The PDK used here is ASAP7 with modified .lib files: the timing, capacitance and power values were changed, while the .lef, .gds and wire RC files are unchanged. All results below are for the modified .lib, and differ from what the original PDK gives.

[src/rtl/ym_fm_frame_mixer_if.sv]
// Channel-sample input bus and frame-result output bus of the FM frame mixer.
// master drives samples and frame_start, slave is the mixer.
interface ym_fm_frame_mixer_if #(
  parameter int NUM_CH = 6,
  parameter int CH_W   = 3,
  parameter int IN_W   = 9,
  parameter int OUT_W  = 12
);
  logic                     frame_start;
  logic                     ch_valid;
  logic [CH_W-1:0]          ch_index;
  logic [IN_W-1:0]          ch_sample;
  logic [1:0]               pan;
  logic signed [OUT_W-1:0]  out_l;
  logic signed [OUT_W-1:0]  out_r;
  logic                     out_valid;
  logic [NUM_CH-1:0]        ch_seen;
  logic                     sat_l;
  logic                     sat_r;
  logic                     dup_err;

  modport master (
    output frame_start, ch_valid, ch_index, ch_sample, pan,
    input  out_l, out_r, out_valid, ch_seen, sat_l, sat_r, dup_err
  );

  modport slave (
    input  frame_start, ch_valid, ch_index, ch_sample, pan,
    output out_l, out_r, out_valid, ch_seen, sat_l, sat_r, dup_err
  );
endinterface

[src/rtl/ym_fm_frame_mixer.sv]
// Per-frame panned stereo mixer of time-multiplexed FM channel samples; YM_MIXER_LADDER_EN adds ladder-DAC crossover.
// Latency: frame_start -> out_valid one cycle; one sample accepted per cycle back-to-back.
// Backpressure: none; duplicate/out-of-range samples are dropped and flagged on sticky dup_err.
module ym_fm_frame_mixer #(
  parameter int NUM_CH = 6,
  parameter int CH_W   = 3,
  parameter int IN_W   = 9,
  parameter int OUT_W  = 12
) (
  input  logic                MCLK,
  input  logic                reset,
  ym_fm_frame_mixer_if.slave  bus
);

  localparam int ACC_W = IN_W + $clog2(NUM_CH) + 1;
  localparam int EXT_W = ACC_W - IN_W - 1;
  localparam int CMP_W = ((ACC_W > OUT_W) ? ACC_W : OUT_W) + 1;

  localparam logic [0:0] ST_IDLE = 1'b0;
  localparam logic [0:0] ST_ACC  = 1'b1;

  typedef logic signed [IN_W:0]      smp_t;
  typedef logic signed [ACC_W-1:0]   acc_t;
  typedef logic signed [CMP_W-1:0]   cmp_t;
  typedef logic [NUM_CH-1:0]         mask_t;

  localparam cmp_t MAX_V = (cmp_t'(1) <<< (OUT_W - 1)) - cmp_t'(1);
  localparam cmp_t MIN_V = -(cmp_t'(1) <<< (OUT_W - 1));

  function automatic smp_t contrib(input smp_t s, input logic en);
    smp_t c;
`ifdef YM_MIXER_LADDER_EN
    // Ladder DAC: enabled side is pushed one step away from zero for s>=0, muted side leaks +/-1
    if (en) c = s[IN_W] ? s : s + smp_t'(1);
    else    c = s[IN_W] ? '1 : smp_t'(1);
`else
    c = en ? s : '0;
`endif
    return c;
  endfunction

  function automatic acc_t widen(input smp_t c);
    return {{EXT_W{c[IN_W]}}, c};
  endfunction

  // Returns {saturated, clamped value}
  function automatic logic [OUT_W:0] clamp(input acc_t a);
    cmp_t x;
    x = {{(CMP_W-ACC_W){a[ACC_W-1]}}, a};
    if (x > MAX_V)      return {1'b1, MAX_V[OUT_W-1:0]};
    else if (x < MIN_V) return {1'b1, MIN_V[OUT_W-1:0]};
    else                return {1'b0, x[OUT_W-1:0]};
  endfunction

  logic [0:0]               state_q, state_d;
  acc_t                     acc_l_q, acc_l_d, acc_r_q, acc_r_d;
  mask_t                    seen_q, seen_d;
  logic signed [OUT_W-1:0]  out_l_q, out_l_d, out_r_q, out_r_d;
  logic                     out_valid_q, out_valid_d;
  mask_t                    ch_seen_q, ch_seen_d;
  logic                     sat_l_q, sat_l_d, sat_r_q, sat_r_d;
  logic                     dup_err_q, dup_err_d;

  smp_t   s;
  acc_t   add_l, add_r;
  logic   in_range;
  mask_t  idx_oh;
  logic   is_new;

  always_comb begin
    state_d     = state_q;
    acc_l_d     = acc_l_q;
    acc_r_d     = acc_r_q;
    seen_d      = seen_q;
    out_l_d     = out_l_q;
    out_r_d     = out_r_q;
    out_valid_d = 1'b0;
    ch_seen_d   = ch_seen_q;
    sat_l_d     = sat_l_q;
    sat_r_d     = sat_r_q;
    dup_err_d   = dup_err_q;

    s        = $signed({1'b0, bus.ch_sample}) - $signed({2'b01, {(IN_W-1){1'b0}}});
    add_l    = widen(contrib(s, bus.pan[1]));
    add_r    = widen(contrib(s, bus.pan[0]));
    in_range = {1'b0, bus.ch_index} < (CH_W+1)'(NUM_CH);
    idx_oh   = mask_t'(1) << bus.ch_index;
    is_new   = (seen_q & idx_oh) == '0;

    if (bus.frame_start) begin
      state_d = ST_ACC;
      if (state_q == ST_ACC) begin
        {sat_l_d, out_l_d} = clamp(acc_l_q);
        {sat_r_d, out_r_d} = clamp(acc_r_q);
        ch_seen_d          = seen_q;
        out_valid_d        = 1'b1;
      end
      // A sample coincident with frame_start opens the new frame
      acc_l_d = '0;
      acc_r_d = '0;
      seen_d  = '0;
      if (bus.ch_valid) begin
        if (in_range) begin
          acc_l_d = add_l;
          acc_r_d = add_r;
          seen_d  = idx_oh;
        end else begin
          dup_err_d = 1'b1;
        end
      end
    end else if (state_q == ST_ACC && bus.ch_valid) begin
      if (in_range && is_new) begin
        acc_l_d = acc_l_q + add_l;
        acc_r_d = acc_r_q + add_r;
        seen_d  = seen_q | idx_oh;
      end else begin
        dup_err_d = 1'b1;
      end
    end
  end

  always_ff @(posedge MCLK) begin
    if (reset) begin
      state_q     <= ST_IDLE;
      acc_l_q     <= '0;
      acc_r_q     <= '0;
      seen_q      <= '0;
      out_l_q     <= '0;
      out_r_q     <= '0;
      out_valid_q <= 1'b0;
      ch_seen_q   <= '0;
      sat_l_q     <= 1'b0;
      sat_r_q     <= 1'b0;
      dup_err_q   <= 1'b0;
    end else begin
      state_q     <= state_d;
      acc_l_q     <= acc_l_d;
      acc_r_q     <= acc_r_d;
      seen_q      <= seen_d;
      out_l_q     <= out_l_d;
      out_r_q     <= out_r_d;
      out_valid_q <= out_valid_d;
      ch_seen_q   <= ch_seen_d;
      sat_l_q     <= sat_l_d;
      sat_r_q     <= sat_r_d;
      dup_err_q   <= dup_err_d;
    end
  end

  assign bus.out_l     = out_l_q;
  assign bus.out_r     = out_r_q;
  assign bus.out_valid = out_valid_q;
  assign bus.ch_seen   = ch_seen_q;
  assign bus.sat_l     = sat_l_q;
  assign bus.sat_r     = sat_r_q;
  assign bus.dup_err   = dup_err_q;

endmodule

[src/flat_wrapper.sv]
// flat-port wrapper written by rule: the top's interface ports become plain ports
module ym_fm_frame_mixer_flat 
#(
  parameter int NUM_CH = 6,
  parameter int CH_W   = 3,
  parameter int IN_W   = 9,
  parameter int OUT_W  = 12
)
  (MCLK, reset, bus_frame_start, bus_ch_valid, bus_ch_index, bus_ch_sample, bus_pan, bus_out_l, bus_out_r, bus_out_valid, bus_ch_seen, bus_sat_l, bus_sat_r, bus_dup_err);
  ym_fm_frame_mixer_if #(.NUM_CH(NUM_CH), .CH_W(CH_W), .IN_W(IN_W), .OUT_W(OUT_W)) bus_i ();
  input  logic MCLK;
  input  logic reset;
  input wire logic [$bits(bus_i.frame_start)-1:0] bus_frame_start;
  input wire logic [$bits(bus_i.ch_valid)-1:0] bus_ch_valid;
  input wire logic [$bits(bus_i.ch_index)-1:0] bus_ch_index;
  input wire logic [$bits(bus_i.ch_sample)-1:0] bus_ch_sample;
  input wire logic [$bits(bus_i.pan)-1:0] bus_pan;
  output wire logic [$bits(bus_i.out_l)-1:0] bus_out_l;
  output wire logic [$bits(bus_i.out_r)-1:0] bus_out_r;
  output wire logic [$bits(bus_i.out_valid)-1:0] bus_out_valid;
  output wire logic [$bits(bus_i.ch_seen)-1:0] bus_ch_seen;
  output wire logic [$bits(bus_i.sat_l)-1:0] bus_sat_l;
  output wire logic [$bits(bus_i.sat_r)-1:0] bus_sat_r;
  output wire logic [$bits(bus_i.dup_err)-1:0] bus_dup_err;
  assign bus_i.frame_start = bus_frame_start;
  assign bus_i.ch_valid = bus_ch_valid;
  assign bus_i.ch_index = bus_ch_index;
  assign bus_i.ch_sample = bus_ch_sample;
  assign bus_i.pan = bus_pan;
  assign bus_out_l = bus_i.out_l;
  assign bus_out_r = bus_i.out_r;
  assign bus_out_valid = bus_i.out_valid;
  assign bus_ch_seen = bus_i.ch_seen;
  assign bus_sat_l = bus_i.sat_l;
  assign bus_sat_r = bus_i.sat_r;
  assign bus_dup_err = bus_i.dup_err;
  ym_fm_frame_mixer #(.NUM_CH(NUM_CH), .CH_W(CH_W), .IN_W(IN_W), .OUT_W(OUT_W)) u_core (.MCLK(MCLK), .reset(reset), .bus(bus_i));
endmodule
[config.mk]
export PLATFORM = asap7
export DESIGN_NAME = ym_fm_frame_mixer_flat
export DESIGN_NICKNAME = d
export VERILOG_FILES = /design/src/rtl/ym_fm_frame_mixer_if.sv /design/src/rtl/ym_fm_frame_mixer.sv /design/src/flat_wrapper.sv
export SDC_FILE = /design/constraint.sdc
export NUM_CORES = 1
export LEC_CHECK = 0
export ABC_AREA = 1
export BC_NLDM_LIB_FILES = /design/modified/asap7sc7p5t_AO_RVT_FF_nldm_211120.lib /design/modified/asap7sc7p5t_INVBUF_RVT_FF_nldm_220122.lib /design/modified/asap7sc7p5t_OA_RVT_FF_nldm_211120.lib /design/modified/asap7sc7p5t_SIMPLE_RVT_FF_nldm_211120.lib /design/modified/asap7sc7p5t_SEQ_RVT_FF_nldm_220123.lib
export BUFFER_PORTS_ARGS = -buffer_cell BUFx2_ASAP7_75t_R
export CORE_ASPECT_RATIO = 1.5
export CORE_MARGIN = 1.2
export CORE_UTILIZATION = 60
export CORNER = BC
export CTS_CLUSTER_SIZE = 14
export DETAILED_ROUTE_END_ITERATION = 12
export PLACE_DENSITY = 0.83
export SETUP_SLACK_MARGIN = 2.0
export SYNTH_ARGS = -nofsm -noshare
export SYNTH_HDL_FRONTEND = slang
export SYNTH_SLANG_ARGS = --single-unit
export TNS_END_PERCENT = 30
[constraint.sdc]
# times in ps, capacitances in fF
create_clock -name MCLK -period 175 [get_ports MCLK]
set_input_delay 26.25 -clock MCLK [delete_from_list [all_inputs] [get_ports MCLK]]
set_output_delay 26.25 -clock MCLK [all_outputs]
set_load 1 [all_outputs]
[asap7_excerpts/config.mk]
# Some lines of asap7/config.mk
# The design's config.mk overrides what is set with ?=.
export DONT_USE_CELLS          = *x1p*_ASAP7* *xp*_ASAP7*
export DONT_USE_CELLS          += SDF* ICG*
export IO_PLACER_H             ?= M4
export IO_PLACER_V             ?= M5
export MIN_ROUTING_LAYER       ?= M2
export MIN_CLK_ROUTING_LAYER   ?= M4
export MAX_ROUTING_LAYER       ?= M7
[asap7_excerpts/tech.lef]
# Some lines of asap7/lef/asap7_tech_1x_201209.lef
LAYER M2
  TYPE ROUTING ;
  DIRECTION HORIZONTAL ;
  WIDTH 0.018 ;
  PITCH 0.045 0.036 ;
END M2
LAYER M3
  TYPE ROUTING ;
  DIRECTION VERTICAL ;
  PITCH 0.036 ;
  WIDTH 0.018 ;
END M3
LAYER M4
  TYPE ROUTING ;
  DIRECTION HORIZONTAL ;
  PITCH 0.048 ;
  WIDTH 0.024 ;
END M4
LAYER M5
  TYPE ROUTING ;
  DIRECTION VERTICAL ;
  PITCH 0.048 ;
  WIDTH 0.024 ;
END M5
LAYER M6
  TYPE ROUTING ;
  DIRECTION HORIZONTAL ;
  PITCH 0.064 ;
  WIDTH 0.032 ;
END M6
LAYER M7
  TYPE ROUTING ;
  DIRECTION VERTICAL ;
  PITCH 0.064 ;
  WIDTH 0.032 ;
  TYPE ROUTING ;
  DIRECTION VERTICAL ;
END M7
# Some lines of asap7/lef/asap7sc7p5t_28_R_1x_220121a.lef
SITE asap7sc7p5t
  CLASS CORE ;
  SIZE 0.054 BY 0.270 ;
END asap7sc7p5t
[asap7_excerpts/setRC.tcl]
# Some lines of asap7/setRC.tcl
# Resistance in kohm and capacitance in fF, per um of wire. Final timing uses extracted values instead.
set_layer_rc -layer M2 -resistance 4.62311E-02 -capacitance 1.84542E-01
set_layer_rc -layer M3 -resistance 3.63251E-02 -capacitance 1.53955E-01
set_layer_rc -layer M4 -resistance 2.03083E-02 -capacitance 1.89434E-01
set_layer_rc -layer M5 -resistance 1.93005E-02 -capacitance 1.71593E-01
set_layer_rc -layer M6 -resistance 1.18619E-02 -capacitance 1.76146E-01
set_layer_rc -layer M7 -resistance 1.25311E-02 -capacitance 1.47030E-01
set_wire_rc -signal -resistance 3.23151E-02 -capacitance 1.73323E-01
set_wire_rc -clock -resistance 5.13971E-02 -capacitance 1.44549E-01
[asap7_excerpts/modified/cells.lib]
/* modified .lib (not the original values) */
/* Excerpt of the modified library that the flow read. Cells: for some kinds of gate, the type with
   the most instances after synthesis of the first run. It also covers part of the worst setup path
   after synthesis of the first run. Delay tables are given for some arcs of that path, cut to the
   rows and columns near its slews and loads. Of an arc's conditions, only those that set its delay
   on the path are kept. The other tables are samples, cut to their first index points. Units and
   nominal conditions, the same in each file, are given once. Everything else is left out. */
/* /design/modified/asap7sc7p5t_AO_RVT_FF_nldm_211120.lib (modified) */
library (asap7sc7p5t_AO_RVT_FF_nldm_211120) {
  delay_model : table_lookup;
  capacitive_load_unit (1,ff);
  leakage_power_unit : "1pW";
  time_unit : "1ps";
  voltage_unit : "1V";
  input_threshold_pct_fall : 50;
  input_threshold_pct_rise : 50;
  nom_voltage : 0.77;
  output_threshold_pct_fall : 50;
  output_threshold_pct_rise : 50;
  slew_lower_threshold_pct_fall : 10;
  slew_lower_threshold_pct_rise : 10;
  slew_upper_threshold_pct_fall : 90;
  slew_upper_threshold_pct_rise : 90;
  lu_table_template (delay_template_7x7_x1) {
    variable_1 : input_net_transition;
    variable_2 : total_output_net_capacitance;
  }
  cell (AO21x1_ASAP7_75t_R) {
    area : 0.08748;
    leakage_power () {
      value : 58.2307;
    }
    pin (Y) {
      direction : output;
      function : "(A1 * A2) + (B)";
      max_capacitance : 46.08;
    }
    pin (A1) {
      direction : input;
      capacitance : 0.533207;
    }
    pin (A2) {
      direction : input;
      capacitance : 0.545389;
    }
    pin (B) {
      direction : input;
      capacitance : 0.545638;
    }
  }
  cell (AOI21x1_ASAP7_75t_R) {
    area : 0.11664;
    pin (Y) {
      direction : output;
      function : "(!A1 * !B) + (!A2 * !B)";
      max_capacitance : 23.04;
      timing () {
        related_pin : "A2";
        timing_sense : negative_unate;
        timing_type : combinational;
        cell_fall (delay_template_7x7_x1) {
          index_1 ("10, 20");
          index_2 ("0.72, 1.44");
          values ( \
            "5.33543, 6.55466", \
            "6.35789, 7.73611" \
          );
        }
      }
    }
    pin (A1) {
      direction : input;
      capacitance : 1.06622;
    }
    pin (A2) {
      direction : input;
      capacitance : 0.937202;
    }
    pin (B) {
      direction : input;
      capacitance : 1.06779;
    }
  }
}
/* /design/modified/asap7sc7p5t_INVBUF_RVT_FF_nldm_220122.lib (modified) */
library (asap7sc7p5t_INVBUF_RVT_FF_nldm_211120) {
  lu_table_template (delay_template_7x7_x1) {
    variable_1 : input_net_transition;
    variable_2 : total_output_net_capacitance;
  }
  power_lut_template (power_template_7x7_x1) {
    variable_1 : input_transition_time;
    variable_2 : total_output_net_capacitance;
  }
  cell (BUFx2_ASAP7_75t_R) {
    area : 0.0729;
    leakage_power () {
      value : 60.0152;
    }
    pin (Y) {
      direction : output;
      function : "A";
      max_capacitance : 92.16;
    }
    pin (A) {
      direction : input;
      capacitance : 0.438552;
    }
  }
  cell (BUFx6f_ASAP7_75t_R) {
    area : 0.1458;
    pin (Y) {
      direction : output;
      function : "A";
      max_capacitance : 184.32;
      timing () {
        related_pin : "A";
        timing_sense : positive_unate;
        timing_type : combinational;
        cell_rise (delay_template_7x7_x1) {
          index_1 ("5, 10");
          index_2 ("2.88, 5.76");
          values ( \
            "11.0678, 12.7495", \
            "12.6276, 14.3008" \
          );
        }
      }
    }
    pin (A) {
      direction : input;
      capacitance : 1.0132;
    }
  }
  cell (INVx1_ASAP7_75t_R) {
    area : 0.04374;
    leakage_power () {
      value : 20.5482;
    }
    pin (Y) {
      direction : output;
      function : "!A";
      max_capacitance : 46.08;
      internal_power () {
        related_pin : "A";
        rise_power (power_template_7x7_x1) {
          index_1 ("5, 10, 20");
          index_2 ("0.72, 1.44");
          values ( \
            "0.19202, 0.197763", \
            "0.184883, 0.188339", \
            "0.187376, 0.188726" \
          );
        }
      }
    }
    pin (A) {
      direction : input;
      capacitance : 0.69739;
    }
  }
  cell (INVx2_ASAP7_75t_R) {
    area : 0.05832;
    pin (Y) {
      direction : output;
      function : "!A";
      max_capacitance : 92.16;
      timing () {
        related_pin : "A";
        timing_sense : negative_unate;
        timing_type : combinational;
        cell_fall (delay_template_7x7_x1) {
          index_1 ("5, 10, 20");
          index_2 ("1.44, 2.88, 5.76, 11.52");
          values ( \
            "3.31095, 4.59127, 7.09593, 12.0696", \
            "4.13579, 5.69819, 8.25588, 13.2417", \
            "5.2006, 7.28578, 10.4717, 15.5476" \
          );
        }
      }
    }
    pin (A) {
      direction : input;
      capacitance : 1.34686;
    }
  }
}
/* /design/modified/asap7sc7p5t_OA_RVT_FF_nldm_211120.lib (modified) */
library (asap7sc7p5t_OA_RVT_FF_nldm_211120) {
  lu_table_template (delay_template_7x7_x1) {
    variable_1 : input_net_transition;
    variable_2 : total_output_net_capacitance;
  }
  power_lut_template (power_template_7x7_x1) {
    variable_1 : input_transition_time;
    variable_2 : total_output_net_capacitance;
  }
  cell (OAI21x1_ASAP7_75t_R) {
    area : 0.11664;
    leakage_power () {
      value : 53.1133;
    }
    pin (Y) {
      direction : output;
      function : "(!A1 * !A2) + (!B)";
      max_capacitance : 46.08;
      timing () {
        related_pin : "A1";
        timing_sense : negative_unate;
        timing_type : combinational;
        cell_rise (delay_template_7x7_x1) {
          index_1 ("5, 10");
          index_2 ("0.72, 1.44");
          values ( \
            "4.42198, 5.53322", \
            "5.29512, 6.38893" \
          );
        }
      }
      timing () {
        related_pin : "A2";
        timing_sense : negative_unate;
        timing_type : combinational;
        cell_rise (delay_template_7x7_x1) {
          index_1 ("5, 10, 20");
          index_2 ("0.72, 1.44, 2.88, 5.76");
          values ( \
            "4.42104, 5.51023, 7.65258, 11.905", \
            "5.10223, 6.20687, 8.35873, 12.6173", \
            "6.16093, 7.42272, 9.7491, 14.0286" \
          );
        }
      }
      internal_power () {
        related_pin : "B";
        when : "(!A1 * A2)";
        rise_power (power_template_7x7_x1) {
          index_1 ("5, 10");
          index_2 ("0.72, 1.44, 2.88");
          values ( \
            "0.376598, 0.38388, 0.394008", \
            "0.367874, 0.372268, 0.381552" \
          );
        }
      }
    }
    pin (A1) {
      direction : input;
      capacitance : 1.02854;
    }
    pin (A2) {
      direction : input;
      capacitance : 0.895504;
    }
    pin (B) {
      direction : input;
      capacitance : 1.14448;
    }
  }
}
/* /design/modified/asap7sc7p5t_SIMPLE_RVT_FF_nldm_211120.lib (modified) */
library (asap7sc7p5t_SIMPLE_RVT_FF_nldm_250407) {
  lu_table_template (delay_template_7x7) {
    variable_1 : input_net_transition;
    variable_2 : total_output_net_capacitance;
  }
  cell (AND2x2_ASAP7_75t_R) {
    area : 0.08748;
    cell_leakage_power : 45.6947;
    leakage_power () {
      value : 45.6947;
    }
    pin (Y) {
      direction : output;
      function : "(A * B)";
      max_capacitance : 92.16;
    }
    pin (A) {
      direction : input;
      capacitance : 0.508974;
    }
    pin (B) {
      direction : input;
      capacitance : 0.51931;
    }
  }
  cell (AND3x1_ASAP7_75t_R) {
    area : 0.08748;
    pin (Y) {
      direction : output;
      function : "(A * B * C)";
      max_capacitance : 46.08;
      timing () {
        related_pin : "B";
        timing_sense : positive_unate;
        timing_type : combinational;
        cell_rise (delay_template_7x7) {
          index_1 ("5, 10");
          index_2 ("0.72, 1.44, 2.88");
          values ( \
            "9.56032, 11.0449, 13.5808", \
            "10.0996, 11.5799, 14.1183" \
          );
        }
      }
    }
    pin (A) {
      direction : input;
      capacitance : 0.58799;
    }
    pin (B) {
      direction : input;
      capacitance : 0.551202;
    }
    pin (C) {
      direction : input;
      capacitance : 0.580875;
    }
  }
  cell (FAx1_ASAP7_75t_R) {
    area : 0.20412;
    cell_leakage_power : 74.1693;
    leakage_power () {
      value : 74.1693;
    }
    pin (CON) {
      direction : output;
      function : "(!A * !B) + (!A * !CI) + (!B * !CI)";
      max_capacitance : 46.08;
      timing () {
        related_pin : "B";
        timing_sense : negative_unate;
        timing_type : combinational;
        when : "(!A * CI)";
        cell_rise (delay_template_7x7) {
          index_1 ("5, 10");
          index_2 ("1.44, 2.88");
          values ( \
            "14.6782, 20.5118", \
            "15.7617, 21.6397" \
          );
        }
      }
    }
    pin (SN) {
      direction : output;
      function : "(A * B * !CI) + (A * !B * CI) + (!A * B * CI) + (!A * !B * !CI)";
      max_capacitance : 46.08;
    }
    pin (A) {
      direction : input;
      capacitance : 2.02285;
    }
    pin (B) {
      direction : input;
      capacitance : 2.21956;
    }
    pin (CI) {
      direction : input;
      capacitance : 1.63478;
    }
  }
  cell (NAND2x1_ASAP7_75t_R) {
    area : 0.08748;
    cell_leakage_power : 42.3532;
    leakage_power () {
      value : 42.3532;
    }
    pin (Y) {
      direction : output;
      function : "(!A) + (!B)";
      max_capacitance : 46.08;
      timing () {
        related_pin : "A";
        timing_sense : negative_unate;
        timing_type : combinational;
        cell_rise (delay_template_7x7) {
          index_1 ("5, 10");
          index_2 ("0.72, 1.44");
          values ( \
            "6.1264, 7.70819", \
            "7.42124, 9.01248" \
          );
        }
      }
    }
    pin (A) {
      direction : input;
      capacitance : 0.906343;
    }
    pin (B) {
      direction : input;
      capacitance : 0.907662;
    }
  }
  cell (NOR2x1_ASAP7_75t_R) {
    area : 0.08748;
    cell_leakage_power : 20.1841;
    leakage_power () {
      value : 20.1841;
    }
    pin (Y) {
      direction : output;
      function : "(!A * !B)";
      max_capacitance : 46.08;
      timing () {
        related_pin : "A";
        timing_sense : negative_unate;
        timing_type : combinational;
        cell_rise (delay_template_7x7) {
          index_1 ("5, 10, 20");
          index_2 ("0.72, 1.44, 2.88");
          values ( \
            "4.73646, 6.05516, 8.63438", \
            "5.58723, 6.94802, 9.54015", \
            "6.68329, 8.30574, 11.186" \
          );
        }
      }
    }
    pin (A) {
      direction : input;
      capacitance : 0.882446;
    }
    pin (B) {
      direction : input;
      capacitance : 0.894394;
    }
  }
  cell (OR4x1_ASAP7_75t_R) {
    area : 0.10206;
    cell_leakage_power : 31.4134;
    leakage_power () {
      value : 31.4134;
    }
    pin (Y) {
      direction : output;
      function : "(A) + (B) + (C) + (D)";
      max_capacitance : 46.08;
      timing () {
        related_pin : "A";
        timing_sense : positive_unate;
        timing_type : combinational;
        cell_rise (delay_template_7x7) {
          index_1 ("5, 10, 20");
          index_2 ("0.72, 1.44, 2.88");
          values ( \
            "8.05528, 9.71848, 12.8377", \
            "9.20624, 10.8714, 13.9998", \
            "10.7928, 12.4912, 15.6462" \
          );
        }
      }
    }
    pin (A) {
      direction : input;
      capacitance : 0.597806;
    }
    pin (B) {
      direction : input;
      capacitance : 0.558417;
    }
    pin (C) {
      direction : input;
      capacitance : 0.557224;
    }
    pin (D) {
      direction : input;
      capacitance : 0.573703;
    }
  }
  cell (XOR2x2_ASAP7_75t_R) {
    area : 0.16038;
    cell_leakage_power : 94.632;
    leakage_power () {
      value : 94.632;
    }
    pin (Y) {
      direction : output;
      function : "(A * !B) + (!A * B)";
      max_capacitance : 92.16;
      timing () {
        related_pin : "A";
        timing_sense : non_unate;
        timing_type : combinational;
        cell_rise (delay_template_7x7) {
          index_1 ("5, 10, 20");
          index_2 ("1.44, 2.88, 5.76");
          values ( \
            "17.1338, 19.0513, 22.3156", \
            "18.2221, 20.1427, 23.4064", \
            "20.1149, 22.0372, 25.3028" \
          );
        }
      }
    }
    pin (A) {
      direction : input;
      capacitance : 0.806619;
    }
    pin (B) {
      direction : input;
      capacitance : 0.876209;
    }
  }
}
/* /design/modified/asap7sc7p5t_SEQ_RVT_FF_nldm_220123.lib (modified) */
library (asap7sc7p5t_SEQ_RVT_FF_nldm_220123) {
  lu_table_template (delay_template_7x7) {
    variable_1 : input_net_transition;
    variable_2 : total_output_net_capacitance;
  }
  power_lut_template (passive_power_template_7x1) {
    variable_1 : input_transition_time;
  }
  cell (DFFHQNx1_ASAP7_75t_R) {
    area : 0.2916;
    leakage_power () {
      value : 111.517;
    }
    pin (QN) {
      direction : output;
      function : "IQN";
      max_capacitance : 46.08;
      timing () {
        related_pin : "CLK";
        timing_sense : non_unate;
        timing_type : rising_edge;
        cell_rise (delay_template_7x7) {
          index_1 ("5, 10");
          index_2 ("0.72, 1.44, 2.88");
          values ( \
            "29.3668, 32.265, 37.0036", \
            "30.7352, 33.5988, 38.3428" \
          );
        }
      }
    }
    pin (CLK) {
      direction : input;
      capacitance : 0.454149;
      internal_power () {
        when : "(!D * !QN)";
        fall_power (passive_power_template_7x1) {
          index_1 ("5, 10");
          values ( \
            "0.912422, 0.905057" \
          );
        }
      }
    }
    pin (D) {
      direction : input;
      capacitance : 0.540574;
    }
    ff (IQN,IQNN) {
      clocked_on : "CLK";
      next_state : "!D";
    }
  }
}
Results with the modified .lib:
Yosys cells after proc, flatten, opt, wreduce, memory -nomap -nowiden
Index checks and enable logic that the tools add are counted.
{"block": "totals", "in_bits": 18, "register_bits": 67, "mem_bits_ro": 0, "mem_count": 0, "ram_bits": 0, "latch_bits": 0}
{"block": "classes", "add_sub_neg": 3, "multipliers": 0, "shift": 1, "n_bitwise": 3, "n_div": 0, "muxes": 27, "n_lt_le_gt_ge": 5, "reduce_logical": 9, "n_eq_ne": 3}
{"op": "2-to-1 mux 13 bit", "n": 14}
{"op": "2-to-1 mux 6 bit", "n": 5}
{"op": "adder 13 x 10 -> 13 bit", "n": 2}
{"op": "greater-than comparator 13 x 12 -> 1 bit, second input constant", "n": 2}
{"op": "less-than comparator 13 x 12 -> 1 bit, second input constant", "n": 2}
{"op": "2-to-1 mux 10 bit", "n": 2}
{"op": "subtractor 9 x 9 -> 10 bit, second input constant", "n": 1}
{"op": "AND 6 bit", "n": 1}
{"op": "logical NOT 6 bit", "n": 1}
{"op": "2-to-1 mux 1 bit", "n": 6}
{"op": "OR 6 bit", "n": 1}
{"op": "left shift 1 x 3 -> 6 bit, first input constant", "n": 1}
{"op": "inequality test 2 bit, second input constant", "n": 2}
{"op": "AND reduction 2 bit", "n": 2}
{"op": "AND reduction 4 bit", "n": 1}
{"op": "nonzero test 2 bit", "n": 2}
{"op": "less-than comparator 3 bit, second input constant", "n": 1}
{"op": "logical AND 1 bit", "n": 2}
{"op": "inequality test 2 x 1 -> 1 bit, second input constant", "n": 1}
{"op": "OR reduction 2 bit", "n": 1}
{"op": "inverter 1 bit", "n": 1}

Depth between registers and ports, before layout
Gate-level depths: netlist of the first run.
{"block": "depth", "ltp_word": 7, "ltp_mapped": 13, "ltp_nobuf": 12}

Worst setup path before layout of the first run
Ideal clock, no wire load.
{"block": "synth_path", "path_type": "input to register", "startpoint": "input bus_pan[0]", "endpoint": "register u_core.acc_r_q[10]", "t_arrival_ps": 140.2, "stages": 12, "n_path_buf": 2, "setup_ps": 12.8, "path_slack_ps": 22.0, "cell_sequence": "BUFx6f -> BUFx12f -> AND3x1 -> INVx2 -> FAx1 -> AND2x2 -> OAI21x1 -> OAI21x1 -> AOI21x1 -> AND2x2 -> OAI21x1 -> AND2x2"}
{"block": "synth_between", "elab_chain_cells": 5, "word_cells_on_any_way": 7}
{"element": "start: declaration", "line": "flat_wrapper.sv:17", "rtl": "input wire logic [$bits(bus_i.pan)-1:0] bus_pan;"}
{"element": "2-to-1 mux 10 bit (*)", "line": "ym_fm_frame_mixer.sv:37", "rtl": "c = en ? s : '0;"}
{"element": "adder 13 x 10 -> 13 bit", "line": "ym_fm_frame_mixer.sv:114", "rtl": "acc_r_d = acc_r_q + add_r;"}
{"element": "2-to-1 mux 13 bit", "line": "ym_fm_frame_mixer.sv:112", "rtl": "if (in_range && is_new) begin"}
{"element": "2-to-1 mux 13 bit", "line": "ym_fm_frame_mixer.sv:111", "rtl": "end else if (state_q == ST_ACC && bus.ch_valid) begin"}
{"element": "2-to-1 mux 13 bit (*)", "line": "ym_fm_frame_mixer.sv:90", "rtl": "if (bus.frame_start) begin"}
{"element": "end signal: assignment", "line": "ym_fm_frame_mixer.sv:138", "rtl": "acc_r_q <= acc_r_d;"}
{"element": "end: declaration", "line": "ym_fm_frame_mixer.sv:56", "rtl": "acc_t acc_l_q, acc_l_d, acc_r_q, acc_r_d;"}
Mark *: on every way between the ends. The rest lies on a longest branch, timed or not. The select of a mux whose other input is x is not followed.
A chain may end at the register's enable or synchronous reset.

Worst setup path in the final report of the first run
{"block": "layout_path", "startpoint": "register u_core.acc_l_q[0]", "endpoint": "register u_core.acc_l_q[10]"}
{"block": "layout_between", "elab_chain_cells": 4}
{"element": "start: declaration", "line": "ym_fm_frame_mixer.sv:56"}
{"element": "start signal: assignment", "line": "ym_fm_frame_mixer.sv:137", "rtl": "acc_l_q <= acc_l_d;"}
{"element": "adder 13 x 10 -> 13 bit", "line": "ym_fm_frame_mixer.sv:113", "rtl": "acc_l_d = acc_l_q + add_l;"}
{"element": "2-to-1 mux 13 bit", "line": "ym_fm_frame_mixer.sv:112"}
{"element": "2-to-1 mux 13 bit", "line": "ym_fm_frame_mixer.sv:111"}
{"element": "2-to-1 mux 13 bit", "line": "ym_fm_frame_mixer.sv:90"}
No other way between the ends. The select of a mux whose other input is x is not followed.

Cells and area after synthesis of the first run, for the excerpt's cell types
{"cell_type": "INVx1", "n": 149, "area_um2": 6.517}
{"cell_type": "OAI21x1", "n": 90, "area_um2": 10.498}
{"cell_type": "DFFHQNx1", "n": 67, "area_um2": 19.537}
{"cell_type": "AO21x1", "n": 59, "area_um2": 5.161}
{"cell_type": "AOI21x1", "n": 55, "area_um2": 6.415}
{"cell_type": "NAND2x1", "n": 47, "area_um2": 4.112}
{"cell_type": "NOR2x1", "n": 37, "area_um2": 3.237}
{"cell_type": "AND2x2", "n": 28, "area_um2": 2.449}
{"cell_type": "BUFx2", "n": 22, "area_um2": 1.604}
{"cell_type": "AND3x1", "n": 19, "area_um2": 1.662}
{"cell_type": "XOR2x2", "n": 15, "area_um2": 2.406}
{"cell_type": "INVx2", "n": 8, "area_um2": 0.467}
{"cell_type": "BUFx6f", "n": 5, "area_um2": 0.729}
{"cell_type": "FAx1", "n": 2, "area_um2": 0.408}
{"cell_type": "OR4x1", "n": 2, "area_um2": 0.204}
{"cell_type": "other types (15)", "n": 73, "area_um2": 8.850}
{"cell_type": "all cells", "n": 678, "area_um2": 74.256}

Cell delays on the worst setup path before layout of the first run
Ideal clock, no wire load.
{"block": "synth_launch", "path_type": "input to register", "port_arrival_ps": 26.2}
{"cell_type": "BUFx6f", "arc": "A->Y", "edge_in_out": "rise->rise", "input_transition_ps": 0.0, "fanout": 5, "output_load_fF": 5.39, "cell_delay_ps": 11.0}
{"cell_type": "BUFx12f", "arc": "A->Y", "edge_in_out": "rise->rise", "input_transition_ps": 8.6, "fanout": 10, "output_load_fF": 7.61, "cell_delay_ps": 13.3}
{"cell_type": "AND3x1", "arc": "B->Y", "edge_in_out": "rise->rise", "input_transition_ps": 8.0, "fanout": 1, "output_load_fF": 1.35, "cell_delay_ps": 11.2}
{"cell_type": "INVx2", "arc": "A->Y", "edge_in_out": "rise->fall", "input_transition_ps": 7.2, "fanout": 4, "output_load_fF": 4.43, "cell_delay_ps": 6.4}
{"cell_type": "FAx1", "arc": "B->CON", "edge_in_out": "fall->rise", "input_transition_ps": 9.1, "fanout": 3, "output_load_fF": 1.96, "cell_delay_ps": 17.7}
{"cell_type": "AND2x2", "arc": "B->Y", "edge_in_out": "rise->rise", "input_transition_ps": 31.1, "fanout": 1, "output_load_fF": 0.89, "cell_delay_ps": 11.2}
{"cell_type": "OAI21x1", "arc": "A2->Y", "edge_in_out": "rise->fall", "input_transition_ps": 4.3, "fanout": 5, "output_load_fF": 4.49, "cell_delay_ps": 7.9}
{"cell_type": "OAI21x1", "arc": "A2->Y", "edge_in_out": "fall->rise", "input_transition_ps": 14.8, "fanout": 3, "output_load_fF": 2.41, "cell_delay_ps": 8.3}
{"cell_type": "AOI21x1", "arc": "A2->Y", "edge_in_out": "rise->fall", "input_transition_ps": 11.9, "fanout": 2, "output_load_fF": 1.39, "cell_delay_ps": 6.7}
{"cell_type": "AND2x2", "arc": "A->Y", "edge_in_out": "fall->fall", "input_transition_ps": 8.9, "fanout": 1, "output_load_fF": 1.02, "cell_delay_ps": 8.8}
{"cell_type": "OAI21x1", "arc": "A1->Y", "edge_in_out": "fall->rise", "input_transition_ps": 3.6, "fanout": 1, "output_load_fF": 0.51, "cell_delay_ps": 3.8}
{"cell_type": "AND2x2", "arc": "A->Y", "edge_in_out": "rise->rise", "input_transition_ps": 5.4, "fanout": 1, "output_load_fF": 0.54, "cell_delay_ps": 7.5}
{"block": "synth_capture", "t_arrival_ps": 140.2, "t_required_ps": 162.2, "path_slack_ps": 22.0}

Results with the modified .lib:
==> results of run 1 <==
## logic make-up (layout without fill, tap and decap cells)
logic type,count (synthesis),after routing
XOR/XNOR,16,16
adder cells (fa/ha/maj),4,4
flip-flops,67,67
AO/OA/AOI/OAI,247,247
buffers and inverters,190,235
AND/OR/NAND/NOR,154,154
## cell type report
class | count | area, um2 | area share (%)
multi-input cells | 421 | 44.7 | 55.5
flip-flops and latches | 67 | 19.5 | 24.2
inverters | 157 | 6.98 | 8.67
repair buffers | 63 | 4.88 | 6.06
well taps | 98 | 2.86 | 3.55
clock buffers | 11 | 1.34 | 1.66
clock inverters | 4 | 0.262 | 0.326
## per-layer routing
metal / part of all wire (%) / wire length, um / up-vias
M6: 0 / 0 / 0
M2: 36 / 506 / 2884
M4: 7.2 / 102 / 43
M5: 2.3 / 32 / 0
M3: 54 / 766 / 261
M7: 0 / 0 / -
M1: - / - / 2231
## sequential cells by signal (all words and copies together) (netlist names)
register / flops
u_core.acc_l_q: 13
u_core.seen_q: 6
u_core.bus.sat_l: 1
u_core.state_q: 1
u_core.bus.out_l: 12
u_core.acc_r_q: 13
u_core.bus.ch_seen: 6
u_core.bus.sat_r: 1
u_core.bus.dup_err: 1
u_core.bus.out_r: 12
u_core.bus.out_valid: 1
## report_power, final
group          internal [uW]  total (uW)  switching, uW
logic                    186         429            243
registers                778         807           29.2
clock network            159         357            198
total                   1120        1590            471
## stage by stage
stage	hold WS, ps	total power [uW]	instance area [um2]	utilization, %	setup slack, ps
2_1_floorplan	31.5	1210	74.3	-	22.0
3_3_place_gp	34.1	1250	79.0	66.2	13.1
3_5_place_dp	33.9	1260	79.0	66.2	8.37
4_1_cts	1.05	1590	80.6	67.5	26.2
5_1_grt	0.00608	1630	80.6	67.5	21.1
6_report	1.44	1590	80.6	67.5	24.7
## worst max-delay path by stage
stage / end / slack, ps / cells after the start
6_report: u_core.acc_l_q[10] / 25 / 12
5_1_grt: u_core.acc_l_q[10] / 21 / 12
4_1_cts: u_core.acc_l_q[10] / 26 / 12
3_5_place_dp: u_core.acc_l_q[10] / 8 / 12
3_3_place_gp: u_core.acc_l_q[10] / 13 / 12
2_1_floorplan: u_core.acc_r_q[10] / 22 / 12
## critical path: stages, from the launching register on
cell	delay, ps
DFFHQNx1	35
INVx1	9
AND3x1	11
INVx1	11
FAx1	22
AND2x2	12
OAI21x1	8
OAI21x1	10
INVx1	6
OAI21x1	5
OAI21x1	4
OAI21x1	5
AND2x2	8
## layout by cell type, fill, tap and decap left out, types with 10 or more instances in the layout
cell type,n
OA21x2,32
INVx1,149
NOR2x1,37
BUFx3,10
AND3x1,19
AOI21x1,55
BUFx2,51
INVx2,10
AND2x2,28
DFFHQNx1,67
NAND2x1,47
OAI21x1,90
BUFx4,10
XOR2x2,15
AO21x1,59
==> results.txt, run 1 <==
Iter 0 DRT Violations: 95
Post-Syn Area: 74.3 um2
Mapped Cells: 678
Most common cell in the synthesized netlist: INVx1
Drt via density: 6.60
Chip Height: 16.0 um
Non-Filler Instances: 821
Total CTS buffers: 9
Origin of the worst min-delay path: bus_ch_valid
CP required: 213 ps
Die X-Extent: 11.5 um
Filler cells: 664
Max cap viols: 0
Avg Inst Size Synth: 0.110 um2
Worst-path clk slew: 16 ps
CTS max path bufs: 2
Clock latency on the worst-skew pair: 44 ps
Antenna Nets Post-Route: 0
Setup crit start kind: flop
Unrepaired setup endpoints after global routing: no
Seq/Total Area, Yosys: 26.3%
M2 Track Usage GR: 19.5%
#FFs+latches synth: 67
Row cnt: 49
Wire per inst: 1.71 um
Primary FF master, synth: DFFHQNx1
First drt pass iteration count: 4
Die ar.: 184 um2
Yosys warns: 1
Reg2reg end: u_core.acc_l_q[10]
Drc violations: 0
Largest net degree at the start of global routing: 30
Hold endpoint: u_core.bus.dup_err
Post-cts sizing count: 0
Hold-fix buffers, CTS: 0
Simple-gate share of the synthesized area: 19.7%
Clock net sink count: 67
Tcrit/Tclk final: 85.9%
Min-Delay Path Class: primary input to flop
Asr flop ratio synth: 0%
Post-synthesis adder-cell area fraction: 0.903%
Final HPWL DP: 1.14 mm
Vias in the first global route: 5217
Reg2reg path depth: 12
Clock skew: 3.75 ps
GRT M3 Usage: 21.4%
Vias: 5419
Number of I/O port buffers: 51
Worst r2r src: u_core.acc_l_q[0]
Syn Nets: 698
R2R setup slack: 25 ps
Global route hottest layer: M3
Status: finished, final reports clean
Final hold violation count: 0
Period minus WS final: 150 ps
Leakage: 0.0311 uW
RD Place Congestion: 0.564
Post-synth top cells: 149 x INVx1, 90 x OAI21x1, 67 x DFFHQNx1
Setup repair bufs after CTS: 0
Max H-tree Level: 3
Compound-Gate Fraction of Synth Area: 36.1%
Unique masters post-synth: 30
CP Launch Point: u_core.acc_l_q[0]
CP Capture Type: flop
Root Driver: BUFx4
Area leader, netlist: DFFHQNx1
Global-route wire length before repair: 2.34 mm
Final slew viol count: 0
Hold depth: 3
CTS tree: built
Fin nets: 739
Grt ovf: 0
Main combinational cell family by area after synthesis: compound AO/OA/AOI/OAI gates
Area Growth Syn to Fin: 8.50%
IO Count: 52
Finish-stage setup viols: 0
Grt M4 use: 1.99%
Gr usage total: 9.45%
Arr. time, crit path: 188 ps
CP max FO: 5
Maximum VDD drop: 5780 uV
Total Wirelength: 1.41 mm
Slew Limit Headroom: 73.7%
Share of layout cells above drive strength 1: 23.9%
Post-synthesis xor/xnor area fraction: 3.48%
Pwr Density: 19800 nW/um2
Share of the synthesized area in the top cell type: 26.3%
Area contributors post-synth: DFFHQNx1 26%, OAI21x1 14%, INVx1 8.8%
Critical path type: flop to flop
Initial Util: 62.2%
Max Freq: 6650 MHz
Worst slew pin tran: 84.1 ps
Core area: 119 um2
N_diodes: 0
Setup TNS: 0 ps
Placed cell count: 806
No activity file was read; power rests on OpenSTA's default activity.
==> inputs of run 2 (changes only) <==
Settings changed: MAX_ROUTING_LAYER from default to M5.
Results with the modified .lib:
==> run 2 against run 1 <==
Hold slack improved by 0.31 ps. Combinational power hardly changed. Fmax decreased by 0.38%. Setup slack got worse by 0.58 ps. Non-clock buffer count unchanged. Via count down 0.92%. Die area unchanged. Final area down 0.31%. Register-to-register slack about the same. Largest cell class unchanged.
==> results.txt, run 2 (synthesis results as in run 1) <==
CP max FO: 5 (unchanged)
Antenna Nets Post-Route: 0 (unchanged)
Critical-path top delay cell: DFFHQNx1
Iter 0 DRT Violations: 111 (+17%)
Gr usage total: 12.3% (+2.8 points)
Final HPWL DP: 1.14 mm (-0.24%)
Most frequent cells in the layout: 149 x INVx1, 90 x OAI21x1, 67 x DFFHQNx1
Global-route wire length before repair: 2.33 mm (-0.43%)
Vias: 5369 (-0.92%)
Vias in the first global route: 5211 (-0.12%)
Pwr Total: 1550 uW (-2.5%)
Share of layout cells above drive strength 1: 23.9% (unchanged)
Worst-path clk slew: 17 ps (about the same)
DR top layer: M5
Row cnt: 49 (unchanged)
CTS max path bufs: 2 (unchanged)
Root Driver: BUFx4
RD Place Congestion: 0.621 (+10%)
Most common cell after layout, fill and taps aside: INVx1
N_diodes: 0 (unchanged)
CP cell instances: INVx1, AND3x1, INVx1, FAx1, AND2x2, OAI21x1, OAI21x1, INVx1, OAI21x1, OAI21x1, OAI21x1, AND2x2
Total CTS buffers: 9 (unchanged)
Status: finished, final reports clean
CP required: 213 ps (about the same)
Setup TNS: 0 ps (unchanged)
First drt pass iteration count: 4 (unchanged)
Drc violations: 0 (unchanged)
Unrepaired setup endpoints after global routing: no
Final slew viol count: 0 (unchanged)
CP max stage delay: 35 ps (about the same)
Critical path type: flop to flop
Reg2reg path depth: 12 (unchanged)
Slew Limit Headroom: 73.3% (-0.45 points)
Total Wirelength: 1.39 mm (-1.1%)
Die X-Extent: 11.5 um (unchanged)
Clock latency on the worst-skew pair: 44 ps (about the same)
Max Freq: 6630 MHz (-0.38%)
Largest net degree at the start of global routing: 30 (unchanged)
Tcrit/Tclk final: 86.2% (+0.33 points)
Die ar.: 184 um2 (unchanged)
DRT M2 WL: 506 um (unchanged)
Leakage: 0.0309 uW (-0.63%)
Maximum VDD drop: 6060 uV (+5.0%)
Max cap viols: 0 (unchanged)
Hold-fix buffers, CTS: 0 (unchanged)
Number of I/O port buffers: 51 (unchanged)
CP Capture Type: flop
Finish-stage setup viols: 0 (unchanged)
IO Count: 52 (unchanged)
Max H-tree Level: 3 (unchanged)
Clock skew: 3.05 ps (-0.697 ps)
Biggest regs: u_core.acc_l_q: 13 flops, u_core.acc_r_q: 13 flops
Worst slew pin tran: 85.5 ps (+1.44 ps)
Final hold violation count: 0 (unchanged)
Min-Delay Path Class: primary input to flop
Period minus WS final: 151 ps (+0.578 ps)
M3 WL: 762 um (-0.52%)
Hold depth: 5 (+2)
M4 routed WL: 96 um (-5.9%)
Post-cts sizing count: 0 (unchanged)
CTS tree: built
Chip Height: 16.0 um (unchanged)
Clock net sink count: 67 (unchanged)
Setup repair bufs after CTS: 0 (unchanged)
Core area: 119 um2 (unchanged)
Area Growth Syn to Fin: 8.17%
Drt via density: 6.54 (-0.92%)
Pwr Density: 19300 nW/um2 (-2.2%)
Grt ovf: 0 (unchanged)
Arr. time, crit path: 189 ps (about the same)
Initial Util: 62.2% (unchanged)
R2R setup slack: 24 ps (about the same)
Setup crit start kind: flop
CP dominant cell by count: OAI21x1
Wire per inst: 1.70 um (-1.1%)
Fin nets: 739 (unchanged)
run 2: layout make-up:
type / instances / area [um2]
timing repair buffer: 63 / 4.88
sequential: 67 / 19.5
fill: 651 / 39.0
clock buffer: 10 / 1.04
clock inverter: 5 / 0.321
multi-input combinational: 421 / 44.7
tap: 98 / 2.86
inverter: 157 / 6.98
run 2: worst paths after layout:
kind / endpoint / from
worst max-delay path: u_core.acc_l_q[10] / u_core.acc_l_q[0]
worst min-delay path: u_core.acc_r_q[7] / bus_ch_sample[7]
worst max register to register: u_core.acc_l_q[10] / u_core.acc_l_q[0]
worst min register to register: u_core.bus.sat_l / u_core.bus.sat_l
run 2: per-layer routing:
layer | vias up | GRT usage [%]
M7 | - | -
M6 | 0 | -
M5 | 0 | 2.11
M4 | 31 | 1.84
M3 | 228 | 21.4
M2 | 2878 | 19.8
M1 | 2232 | -
run 2: power by group:
group	leakage, uW	switching, uW	internal [uW]	total, uW
combinational	0.0222	243	186	429
clock	0.000656	195	121	317
sequential	0.00808	29.3	778	807
run 2: metrics by stage:
step | std cells | worst slack (ps) | hold WS [ps] | utilization, % | cell area (um2)
6_report | 821 | 24.1 | 1.76 | 67.3 | 80.3
3_3_place_gp | 806 | 13.0 | 34.1 | 66.2 | 79.0
4_1_cts | 821 | 26.2 | 1.41 | 67.3 | 80.3
5_1_grt | 821 | 19.6 | 0.219 | 67.3 | 80.3
2_1_floorplan | 678 | 22.0 | 31.5 | - | 74.3
3_5_place_dp | 806 | 8.52 | 33.8 | 66.2 | 79.0
run 2: worst max-delay path, delay by kind of cell, from the launching register on:
kind | cells | cell delay [ps]
flip-flops | 1 | 35
adder cells (fa/ha/maj) | 1 | 23
AO/OA/AOI/OAI | 5 | 32
buffers and inverters | 3 | 25
AND/OR/NAND/NOR | 3 | 30
==> inputs of run 3 (changes only) <==
Settings changed: BUFFER_PORTS_ARGS -buffer_cell BUFx2_ASAP7_75t_R to -buffer_cell BUFx4_ASAP7_75t_R.
Results with the modified .lib:
==> run 3 against run 2 <==
Critical path depth shrank 1. Non-clock buffer count decreased by 2. Critical endpoint is now u_core.acc_r_q[10]. Total power grew 0.71%. Largest cell class unchanged. Sequential share of layout area down 0.39 points. Via count decreased by 0.41%. Final area increased by 1.6%. Clock-buffer cell count stayed put. Fmax rose by 5.4%. Combinational power up 3%. Die area is the same. Global-route usage is 0.069 points higher.
==> results.txt, run 3 (synthesis results as in run 1) <==
Chip Height: 16.0 um (unchanged)
Filler cells: 676 (+3.8%)
N_diodes: 0 (unchanged)
Setup TNS: 0 ps (unchanged)
Vias: 5347 (-0.41%)
Row cnt: 49 (unchanged)
Gr usage total: 12.3% (+0.069 points)
M4 routed WL: 96 um (unchanged)
CTS max path bufs: 2 (unchanged)
Total Wirelength: 1.40 mm (+0.50%)
Sequential power share: 51.6% (-0.4 points)
Reg2reg path depth: 11 (-1)
First drt pass iteration count: 4 (unchanged)
Final slew viol count: 0 (unchanged)
Setup crit start kind: flop
Final HPWL DP: 1.14 mm (+0.41%)
Grt ovf: 0 (unchanged)
Setup repair bufs after CTS: 0 (unchanged)
Maximum VDD drop: 6130 uV (+1.0%)
Post-cts sizing count: 0 (unchanged)
Most common cell after layout, fill and taps aside: INVx1
Pwr Density: 19200 nW/um2 (-0.91%)
Worst-path clk slew: 15 ps (-2 ps)
Die X-Extent: 11.5 um (unchanged)
Root Driver: BUFx4
Leakage: 0.0321 uW (+3.8%)
Min-Delay Path Class: primary input to flop
Core area: 119 um2 (unchanged)
Area of the multi-input gates: 44.7 um2 (unchanged)
CP Capture Type: flop
Clock power frac: 20.2% (-0.2 points)
Finish-stage setup viols: 0 (unchanged)
Slew Limit Headroom: 73.7% (+0.44 points)
Vias in the first global route: 5202 (-0.17%)
Global-route wire length before repair: 2.34 mm (+0.43%)
Biggest regs: u_core.acc_l_q: 13 flops, u_core.acc_r_q: 13 flops
Tcrit/Tclk final: 81.8% (-4.4 points)
Clock skew: 3.14 ps (+0.0884 ps)
Int Pwr: 1100 uW (+0.96%)
Total CTS buffers: 9 (unchanged)
Wire per inst: 1.71 um (+0.75%)
Status: finished, final reports clean
Iter 0 DRT Violations: 121 (+9.0%)
Drt via density: 6.53 (-0.17%)
Logic pwr share: 28.1% (+0.5 points)
Clock net sink count: 67 (unchanged)
Fin nets: 737 (-0.27%)
RD Place Congestion: 0.594 (-4.4%)
Unrepaired setup endpoints after global routing: no
Arr. time, crit path: 180 ps (-9 ps)
Worst slew pin tran: 84.1 ps (-1.41 ps)
Number of I/O port buffers: 51 (unchanged)
Largest net degree at the start of global routing: 41 (+37%)
Antenna Nets Post-Route: 0 (unchanged)
Max cap viols: 0 (unchanged)
Share of layout cells above drive strength 1: 23.7% (-0.21 points)
Post-Place Cell Area: 80.3 um2 (+1.7%)
DRT M2 WL: 503 um (-0.59%)
CP max FO: 5 (unchanged)
Max Freq: 6980 MHz (+5.4%)
Initial Util: 62.2% (unchanged)
Area Growth Syn to Fin: 9.94%
Max H-tree Level: 3 (unchanged)
Hold depth: 3 (-2)
Die ar.: 184 um2 (unchanged)
IO Count: 52 (unchanged)
Most frequent cells in the layout: 149 x INVx1, 90 x OAI21x1, 67 x DFFHQNx1
M3 WL: 773 um (+1.4%)
Net Switching: 469 uW (+0.12%)
CTS tree: built
Final hold violation count: 0 (unchanged)
Register area: 19.5 um2 (unchanged)
CP required: 212 ps (about the same)
Sw Share: 30.0% (-0.18 points)
Period minus WS final: 143 ps (-7.71 ps)
Drc violations: 0 (unchanged)
Clock latency on the worst-skew pair: 45 ps (about the same)
Critical path type: flop to flop
Final instance area: 81.6 um2 (+1.6%)
Hold-fix buffers, CTS: 0 (unchanged)
[run 3: cell count changes in the layout (fill, tap and decap cells not counted)]
cell   change
BUFx2     -51
BUFx4     +51
BUFx3      -2
[run 3: stage by stage]
step	power (uW)	std cells	util, %	setup slack, ps	hold slack, ps
finish	1560	819	68.4	31.8	4.65
global route	1610	819	68.4	26.8	2.62
CTS	1570	819	68.4	32.3	3.28
detailed placement	1270	804	67.3	12.7	34.9
global placement	1260	804	67.3	14.6	34.0
floorplan	1210	678	-	22.0	31.5
[run 3: routing by layer]
| metal | share of wire [%] | vias up | GRT usage, % |
|---|---|---|---|
| M1 | - | 2226 | - |
| M2 | 36 | 2866 | 20.0 |
| M3 | 55 | 220 | 21.3 |
| M4 | 6.9 | 35 | 1.99 |
| M5 | 1.9 | 0 | 1.98 |
| M6 | 0 | 0 | - |
| M7 | 0 | - | - |
[run 3: final timing paths]
path	startpoint	end	slack, ps
hold reg to reg	u_core.bus.sat_l	u_core.bus.sat_l	35
setup / recovery	u_core.acc_r_q[0]	u_core.acc_r_q[10]	32
setup reg to reg	u_core.acc_r_q[0]	u_core.acc_r_q[10]	32
hold / removal	bus_ch_valid	u_core.bus.dup_err	5
[run 3: power by group through the flow]
stage / logic [uW] / registers [uW] / clock network [uW]
after floorplan: 382 / 826 / 0
after global placement: 432 / 831 / 0
after global routing: 461 / 809 / 335
final: 440 / 807 / 317
after detailed placement: 439 / 831 / 0
after CTS: 440 / 807 / 319
[run 3: worst max-delay path: stages, from the launching register on]
cell,delay (ps)
DFFHQNx1,33
INVx1,8
AND3x1,11
INVx2,7
FAx1,19
AND2x2,12
OAI21x1,8
OAI21x1,9
AOI21x1,7
AND2x2,9
OAI21x1,4
AND2x2,8
[run 3: cell type report]
| class | instances | share of cell area (%) |
|---|---|---|
| Sequential cell | 67 | 23.9 |
| Timing Repair Buffer | 61 | 7.59 |
| Clock buffer | 10 | 1.27 |
| Multi-Input combinational cell | 421 | 54.8 |
| Inverter | 157 | 8.56 |
| Tap cell | 98 | 3.50 |
| Clock inverter | 5 | 0.393 |
